[src/rtl/sixteen_bit_adder_pkg.sv]
// Shared types and widths for the registered 16-bit adder.
// Exports ADD_W, ADD_MSB and the word_t operand/result type.
package adder_pkg;

    localparam int ADD_W   = 16;
    localparam int ADD_MSB = ADD_W - 1;

    typedef logic [ADD_W-1:0] word_t;

endpackage

[src/rtl/sixteen_bit_adder_if.sv]
// Operand/result bundle for the adder stage.
// master: drives in_valid/a/b/cin; slave: drives out_valid/z/cout/ovf.
interface sixteen_bit_adder_if;
    import adder_pkg::*;

    logic  in_valid;
    word_t a;
    word_t b;
    logic  cin;
    logic  out_valid;
    word_t z;
    logic  cout;
    logic  ovf;

    modport master (
        output in_valid, a, b, cin,
        input  out_valid, z, cout, ovf
    );

    modport slave (
        input  in_valid, a, b, cin,
        output out_valid, z, cout, ovf
    );

endinterface

[src/rtl/sixteen_bit_adder_full_adder.sv]
// One-bit combinational full adder cell of the ripple chain.
// Ports: a, b, ci in; s (sum), co (carry) out.
module full_adder (
    input  logic a,
    input  logic b,
    input  logic ci,
    output logic s,
    output logic co
);

    assign s  = a ^ b ^ ci;
    assign co = (a & b) | (ci & (a ^ b));

endmodule

[src/rtl/sixteen_bit_adder.sv]
// Registered ripple-carry adder: {cout,z} = a + b + cin, one cycle.
// Ports: clk, rst (async, active-high), bus (slave side of the bundle).
module sixteen_bit_adder #(
    parameter int WIDTH = adder_pkg::ADD_W
) (
    input  logic                clk,
    input  logic                rst,
    sixteen_bit_adder_if.slave  bus
);
    import adder_pkg::*;

    localparam int MSB = WIDTH - 1;

    logic [WIDTH:0]   carry;
    logic [WIDTH-1:0] sum;

    logic             valid_d, valid_q;
    logic [WIDTH-1:0] z_d, z_q;
    logic             cout_d, cout_q;
    logic             ovf_d, ovf_q;

    assign carry[0] = bus.cin;

    for (genvar i = 0; i < WIDTH; i++) begin : g_fa
        full_adder u_fa (
            .a  (bus.a[i]),
            .b  (bus.b[i]),
            .ci (carry[i]),
            .s  (sum[i]),
            .co (carry[i+1])
        );
    end

    // Data holds when idle so stale/X operands never reach the outputs.
    always_comb begin
        valid_d = bus.in_valid;
        z_d     = z_q;
        cout_d  = cout_q;
        ovf_d   = ovf_q;
        if (bus.in_valid) begin
            z_d    = sum;
            cout_d = carry[WIDTH];
            ovf_d  = (bus.a[MSB] == bus.b[MSB])
                  && (sum[MSB] != bus.a[MSB]);
        end
    end

    always_ff @(posedge clk or posedge rst) begin
        if (rst) begin
            valid_q <= 1'b0;
            z_q     <= '0;
            cout_q  <= 1'b0;
            ovf_q   <= 1'b0;
        end else begin
            valid_q <= valid_d;
            z_q     <= z_d;
            cout_q  <= cout_d;
            ovf_q   <= ovf_d;
        end
    end

    assign bus.out_valid = valid_q;
    assign bus.z         = z_q;
    assign bus.cout      = cout_q;
    assign bus.ovf       = ovf_q;

endmodule

[src/flat_wrapper.sv]
// flat-port wrapper written by rule: the top's interface ports become plain ports
module sixteen_bit_adder_flat import adder_pkg::*;
#(
    parameter int WIDTH = adder_pkg::ADD_W
)
  (clk, rst, bus_in_valid, bus_a, bus_b, bus_cin, bus_out_valid, bus_z, bus_cout, bus_ovf);
  sixteen_bit_adder_if bus_i ();
  input  logic clk;
  input  logic rst;
  input wire logic [$bits(bus_i.in_valid)-1:0] bus_in_valid;
  input wire logic [$bits(bus_i.a)-1:0] bus_a;
  input wire logic [$bits(bus_i.b)-1:0] bus_b;
  input wire logic [$bits(bus_i.cin)-1:0] bus_cin;
  output wire logic [$bits(bus_i.out_valid)-1:0] bus_out_valid;
  output wire logic [$bits(bus_i.z)-1:0] bus_z;
  output wire logic [$bits(bus_i.cout)-1:0] bus_cout;
  output wire logic [$bits(bus_i.ovf)-1:0] bus_ovf;
  assign bus_i.in_valid = bus_in_valid;
  assign bus_i.a = bus_a;
  assign bus_i.b = bus_b;
  assign bus_i.cin = bus_cin;
  assign bus_out_valid = bus_i.out_valid;
  assign bus_z = bus_i.z;
  assign bus_cout = bus_i.cout;
  assign bus_ovf = bus_i.ovf;
  sixteen_bit_adder #(.WIDTH(WIDTH)) u_core (.clk(clk), .rst(rst), .bus(bus_i));
endmodule
[config.mk]
export PLATFORM = asap7
export DESIGN_NAME = sixteen_bit_adder_flat
export DESIGN_NICKNAME = d
export VERILOG_FILES = /design/src/rtl/sixteen_bit_adder_pkg.sv /design/src/rtl/sixteen_bit_adder_if.sv /design/src/rtl/sixteen_bit_adder_full_adder.sv /design/src/rtl/sixteen_bit_adder.sv /design/src/flat_wrapper.sv
export SDC_FILE = /design/constraint.sdc
export NUM_CORES = 1
export LEC_CHECK = 0
export BUFFER_PORTS_ARGS = -buffer_cell BUFx2_ASAP7_75t_R
export CORE_AREA = 1 1 8.3 6.3
export CORNER = WC
export DETAILED_ROUTE_END_ITERATION = 10
export DIE_AREA = 0 0 9.3 7.3
export GPL_ROUTABILITY_DRIVEN = 0
export PLACE_DENSITY = 0.84
export SYNTH_ARGS = -nofsm -noshare
export SYNTH_HDL_FRONTEND = slang
export SYNTH_HIERARCHICAL = 1
export SYNTH_MINIMUM_KEEP_SIZE = 0
export SYNTH_SLANG_ARGS = --single-unit
[constraint.sdc]
# times in ps, capacitances in fF
create_clock -name clk -period 3220 [get_ports clk]
set_clock_uncertainty 20 [all_clocks]
set_input_delay 161 -clock clk [delete_from_list [all_inputs] [get_ports clk]]
set_output_delay 161 -clock clk [all_outputs]
set_load 0.5 [all_outputs]
# After elaboration in Yosys (flattened, before gate mapping)
# Cells that the tools add are included.
[op_classes]
addsub = 0
n_mul = 0
div_mod_pow = 0
magnitude_cmp = 0
n_eq_ne = 2
shift = 0
mux = 0
bitwise_logic = 80
n_reduce_logical = 1
[ops]
columns = ["op", "count"]
rows = [
  ["$and A1 B1 Y1", 32],
  ["$xor A1 B1 Y1", 32],
  ["$or A1 B1 Y1", 16],
  ["$eq A1 B1 Y1", 1],
  ["$logic_and A1 B1 Y1", 1],
  ["$ne A1 B1 Y1", 1],
]
[word_totals]
ff_bits = 19
latch_bits = 0
ram_bits = 0
rom_bits = 0
in_bits = 36
output_inout_bits = 19
word_cells = 87
mem_count = 0

# Logic depth before layout (Yosys ltp)
[logic_depth]
depth_word = 34
ltp_mapped = 35
depth_no_buf = 35

# Hierarchy
# The synthesis kept the hierarchy.
[modules_own_cells]
columns = ["module", "instances", "cells_per_inst", "area_per_inst_um2"]
rows = [
  ["sixteen_bit_adder", 1, 100, 13.457],
  ["full_adder", 16, 3, 0.350],
]

# Worst setup path after synthesis
# OpenSTA, ideal clock, no wires.
[synth_timing]
path_type = "input port to flip-flop"
startpoint = "input port bus_b[0]"
endpoint = "register u_core.ovf_q (netlist: u_core/bus.ovf)"
setup_ps = 34.1
arrival_ps = 1316.6
required_time_ps = 3165.9
slack_ps = 1849.3
stages = 35
path_cell_list = "FAx1 > INVx3 > FAx1 > INVx3 > FAx1 > INVx3 > FAx1 > INVx3 > FAx1 > INVx3 > FAx1 > INVx3 > FAx1 > INVx3 > FAx1 > INVx3 > FAx1 > INVx3 > FAx1 > INVx3 > FAx1 > INVx3 > FAx1 > INVx3 > FAx1 > INVx3 > FAx1 > INVx3 > FAx1 > INVx3 > FAx1 > INVx3 > INVx1 > AND4x2 > OR3x1"
[synth_via]
elab_chain_cells = 34
[synth_rtl]
columns = ["element", "line_no", "text"]
rows = [
  ["start: declaration", "flat_wrapper.sv:12", "input wire logic [$bits(bus_i.b)-1:0] bus_b;"],
  ["$xor A1 B1 Y1", "sixteen_bit_adder_full_adder.sv:12", "assign co = (a & b) | (ci & (a ^ b));"],
  ["$and A1 B1 Y1", "sixteen_bit_adder_full_adder.sv:12", ""],
  ["$or A1 B1 Y1 *", "sixteen_bit_adder_full_adder.sv:12", ""],
  ["named net u_core.carry[1]", "sixteen_bit_adder.sv:14", "logic [WIDTH:0] carry;"],
  ["$and A1 B1 Y1 *", "sixteen_bit_adder_full_adder.sv:12", ""],
  ["$or A1 B1 Y1 *", "sixteen_bit_adder_full_adder.sv:12", ""],
  ["named net u_core.carry[2]", "sixteen_bit_adder.sv:14", ""],
  ["$and A1 B1 Y1 *", "sixteen_bit_adder_full_adder.sv:12", ""],
  ["(+1 left out)", "n/a", ""],
  ["named net u_core.carry[3]", "sixteen_bit_adder.sv:14", ""],
  ["(+2 left out)", "n/a", ""],
  ["named net u_core.carry[4]", "sixteen_bit_adder.sv:14", ""],
  ["(+2 left out)", "n/a", ""],
  ["named net u_core.carry[5]", "sixteen_bit_adder.sv:14", ""],
  ["(+2 left out)", "n/a", ""],
  ["named net u_core.carry[6]", "sixteen_bit_adder.sv:14", ""],
  ["(+2 left out)", "n/a", ""],
  ["named net u_core.carry[7]", "sixteen_bit_adder.sv:14", ""],
  ["(+2 left out)", "n/a", ""],
  ["named net u_core.carry[8]", "sixteen_bit_adder.sv:14", ""],
  ["(+2 left out)", "n/a", ""],
  ["named net u_core.carry[9]", "sixteen_bit_adder.sv:14", ""],
  ["(+2 left out)", "n/a", ""],
  ["named net u_core.carry[10]", "sixteen_bit_adder.sv:14", ""],
  ["(+2 left out)", "n/a", ""],
  ["named net u_core.carry[11]", "sixteen_bit_adder.sv:14", ""],
  ["(+2 left out)", "n/a", ""],
  ["named net u_core.carry[12]", "sixteen_bit_adder.sv:14", ""],
  ["(+2 left out)", "n/a", ""],
  ["named net u_core.carry[13]", "sixteen_bit_adder.sv:14", ""],
  ["(+2 left out)", "n/a", ""],
  ["named net u_core.carry[14]", "sixteen_bit_adder.sv:14", ""],
  ["$and A1 B1 Y1 *", "sixteen_bit_adder_full_adder.sv:12", ""],
  ["$or A1 B1 Y1 *", "sixteen_bit_adder_full_adder.sv:12", ""],
  ["named net u_core.carry[15]", "sixteen_bit_adder.sv:14", ""],
  ["$xor A1 B1 Y1 *", "sixteen_bit_adder_full_adder.sv:11", "assign s = a ^ b ^ ci;"],
  ["named net u_core.sum[15]", "sixteen_bit_adder.sv:15", "logic [WIDTH-1:0] sum;"],
  ["$ne A1 B1 Y1 *", "sixteen_bit_adder.sv:44", "&& (sum[MSB] != bus.a[MSB]);"],
  ["$logic_and A1 B1 Y1 *", "sixteen_bit_adder.sv:44", ""],
  ["end signal: assignment", "sixteen_bit_adder.sv:58", "ovf_q <= ovf_d;"],
  ["end: declaration", "sixteen_bit_adder.sv:20", "logic ovf_d, ovf_q;"],
]
# Mark *: on every way through the listed nets, which the timed path passes. The rest lies on a longest branch.
# A chain may end at the register's enable or synchronous reset.

# Worst setup path in the final report
# Same ends and word-level chain as after synthesis.

==> flow_metrics.py <==
metrics = {
    "drt": {
        "drt_pre_antenna_iters": 2,
        "drt.antenna.violating_nets": 0,
        "route.m4.wl_um": 33,
        "drc": 0,
        "detailroute.via_count": 1202,
        "m3RoutedLength_um": 146,
        "detail_route.wirelength.m2_um": 107,
        "wire_per_inst_um": 1.22,
        "drt_iter0_markers": 11,
        "via_per_inst": 4.66,
        "maxUsedRoutingLayer": "M5",
        "postRouteWirelength_um": 315,
    },
    "sta": {
        "worst_hold_slack_ps": 83.4,
        "grt_setup_unrepaired": "false",
        "slew-limit-headroom": 0.223,
        "worst_pin_slew_ps": 249,
        "fmax_mhz": 722,
        "hold_viol": 0,
        "fin_setup_tns_ps": 0,
        "final_setup_violation_count": 0,
        "fin_crit_ps": 1384,
        "finalCritPeriodShare": 0.430,
        "final_max_slew_viol_count": 0,
    },
    "placed_design": {
        "dpl.hpwl_um": 275,
        "buffer_ports.inserted": 54,
    },
    "run_status": {
        "outcome": "finished, final reports clean",
    },
    "layout": {
        "fillCellCount": 232,
        "nets": 273,
        "storage_element_area_um2": 7.20,
        "antenna-diode-count": 0,
        "multi_input_area_um2": 6.95,
        "post_route_cells_drive_above_1_share": 0.491,
        "area.growth.synth_to_final_pct": 28.1,
    },
    "worst_setup_path": {
        "timing.critical_path.slowest_stage_cell": "FAx1",
        "timing.reg2reg.worst_path_depth": 2,
        "timing.rr.end": "u_core/bus.ovf$_DFFE_PP0P_",
        "crit_arrival_ps": 1404,
        "timing.reg2reg.setup_slack_ps": 3019,
        "critPathMaxFanout": 2,
        "endpoint_kind": "flop",
        "cp.required_ps": 3240,
        "cp_slowest_stage_delay_ps": 82,
        "endpoint": "u_core/bus.ovf$_DFFE_PP0P_",
        "timing.setup.critical_path_class": "input port to flop",
        "critical_path.startpoint": "bus_b[0]",
        "r2r_start": "u_core/bus.ovf$_DFFE_PP0P_",
        "cp-start-kind": "input port",
    },
    "yosys": {
        "largest_family_of_logic_cells_by_synthesized_area": "buffers and inverters",
        "post_synth_and_or_nand_nor_area_fraction": 0.103,
        "postSynthCellCount": 148,
        "synthesis.area_per_instance_um2": 0.129,
        "yosysWarnings": 49,
        "synthAdderAreaFrac": 0.171,
        "synth.cell_area_um2": 19.1,
        "post_synthesis_share_of_cell_area_spent_on_xor_and_xnor_gates": 0,
        "synth_seq_area_share": 0.378,
        "synth_seq_cells": 19,
        "synth_compound_area_frac": 0.0910,
        "number_of_distinct_library_cell_variants_in_the_gate_level_netlist_after_synthesis": 13,
    },
    "pwr": {
        "vdd_drop_max_v": 0.000240,
        "power_density_nw_per_um2": 728,
        "total_power_uw": 17.8,
        "static-leakage-power_nw": 203,
    },
    "global_route": {
        "largest_net_degree_at_the_start_of_global_routing": 39,
        "global_route.usage.total": 0.0650,
        "via_count_of_the_first_global_routing_pass": 1378,
        "globalRouteOverflowTotal": 0,
        "grt_pass1_wl_um": 544,
    },
    "clock_tree": {
        "clock_tree.htree_level_count": 1,
        "numClockSinks": 19,
        "cells_resized_by_post_cts_repair": 0,
        "post_cts_setup_driven_buffer_insertion_count": 0,
        "cts-root-buf": "BUFx2",
        "clkSlewWorstSetupHoldPaths_ps": 49,
        "worstSkewPairLatency_ps": 66,
        "postCtsHoldBufs": 0,
        "cts_tree": "done",
        "numCtsBuffers": 3,
        "cts.path.max_buffers": 2,
    },
    "die": {
        "vertical_extent_of_the_die_um": 7.30,
        "die_width_um": 9.30,
        "initial_core_utilization": 0.513,
        "total_number_of_placement_rows": 19,
        "fp.dieArea_um2": 67.9,
        "io-pin-count": 55,
        "core_um2": 37.1,
    },
    "hold_path": {
        "min_path_type": "flop to flop",
    },
    "job": {
        "count_of_max_cap_constraint_violations": 0,
    },
}
[cell usage after synthesis, drive strengths merged]
library cell  count  area, um^2
AND3              1      0.0875
AND4              1       0.117
BUF               4       0.904
DFFASRHQN        19        7.20
FA               16        3.27
INV              69        3.95
NAND2            17        1.49
NOR2              2       0.175
OA21             17        1.74
OR3               1      0.0875
TIEHI             1      0.0437
[metal layers]
layer / GRT usage / vias up
M7: 0 / -
M6: 0 / 0
M5: 0.0340 / 0
M4: 0.0385 / 30
M3: 0.135 / 66
M2: 0.114 / 622
M1: - / 484
[flip-flops by register name, indices dropped and copies added (netlist names)]
signal and count:
u_core/bus.ovf 1, u_core/bus.out_valid 1, u_core/bus.z 16, u_core/bus.cout 1
[kinds of logic after synthesis]
family / count (synthesis)
other: 1
AOI/OAI and AO/OA: 17
buffers and inverters: 73
and+or+nand+nor: 22
adders and majority gates: 16
DFF: 19
[worst min-delay path by stage]
stage / cells after the start / endpoint / start / slack (ps)
6_report: 2 / u_core/bus.z[13]$_DFFE_PP0P_ / u_core/bus.z[13]$_DFFE_PP0P_ / 83
3_5_place_dp: 2 / u_core/bus.z[3]$_DFFE_PP0P_ / u_core/bus.z[3]$_DFFE_PP0P_ / 85
2_1_floorplan: 2 / u_core/bus.z[11]$_DFFE_PP0P_ / u_core/bus.z[11]$_DFFE_PP0P_ / 84
5_1_grt: 2 / u_core/bus.z[3]$_DFFE_PP0P_ / u_core/bus.z[3]$_DFFE_PP0P_ / 85
4_1_cts: 2 / u_core/bus.z[3]$_DFFE_PP0P_ / u_core/bus.z[3]$_DFFE_PP0P_ / 84
3_3_place_gp: 2 / u_core/bus.z[4]$_DFFE_PP0P_ / u_core/bus.z[4]$_DFFE_PP0P_ / 85
[area by class of cell]
cell class,count,share of cell area
flip-flops and latches,19,0.295
inverters,69,0.162
multi-input cells,55,0.285
tie cells,19,0.0341
repair buffers,54,0.161
well taps,38,0.0454
clock buffers,4,0.0173
[layout by cell type (no fill, tap or decap)]
cell         netlist  layout
BUFx2              0      57
AND3x1             1       1
TIEHIx1            1      19
INVx3             32      32
BUFx10             0       1
NAND2x1           17      17
DFFASRHQNx1       19      19
AND4x2             1       1
OA21x2            17      17
NOR2x1             2       2
INVx1             37      37
OR3x1              1       1
FAx1              16      16
[power by group]
group	switching, mW	leakage, nW	internal [mW]	total [mW]
clock	0.00171	7.07	0.00177	0.00348
sequential	0.000283	49.3	0.00605	0.00638
combinational	0.00395	147	0.00381	0.00790
total	0.00594	203	0.0116	0.0178
[critical path, delay by kind of cell]
kind	cells	cell delay (ps)
fa+ha+maj	16	784
buf+inv	18	376
simple gates	2	77
[stage by stage]
stage          cells  setup slack, ps  utilization  area (um^2)
3_5_place_dp     254             1752        0.646         24.0
4_1_cts          258             1823        0.658         24.4
5_1_grt          258             1791        0.658         24.4
2_1_floorplan    166             1849            -         19.8
6_report         258             1836        0.658         24.4
3_3_place_gp     254             1773        0.646         24.0
No activity file was read; power rests on OpenSTA's default activity.
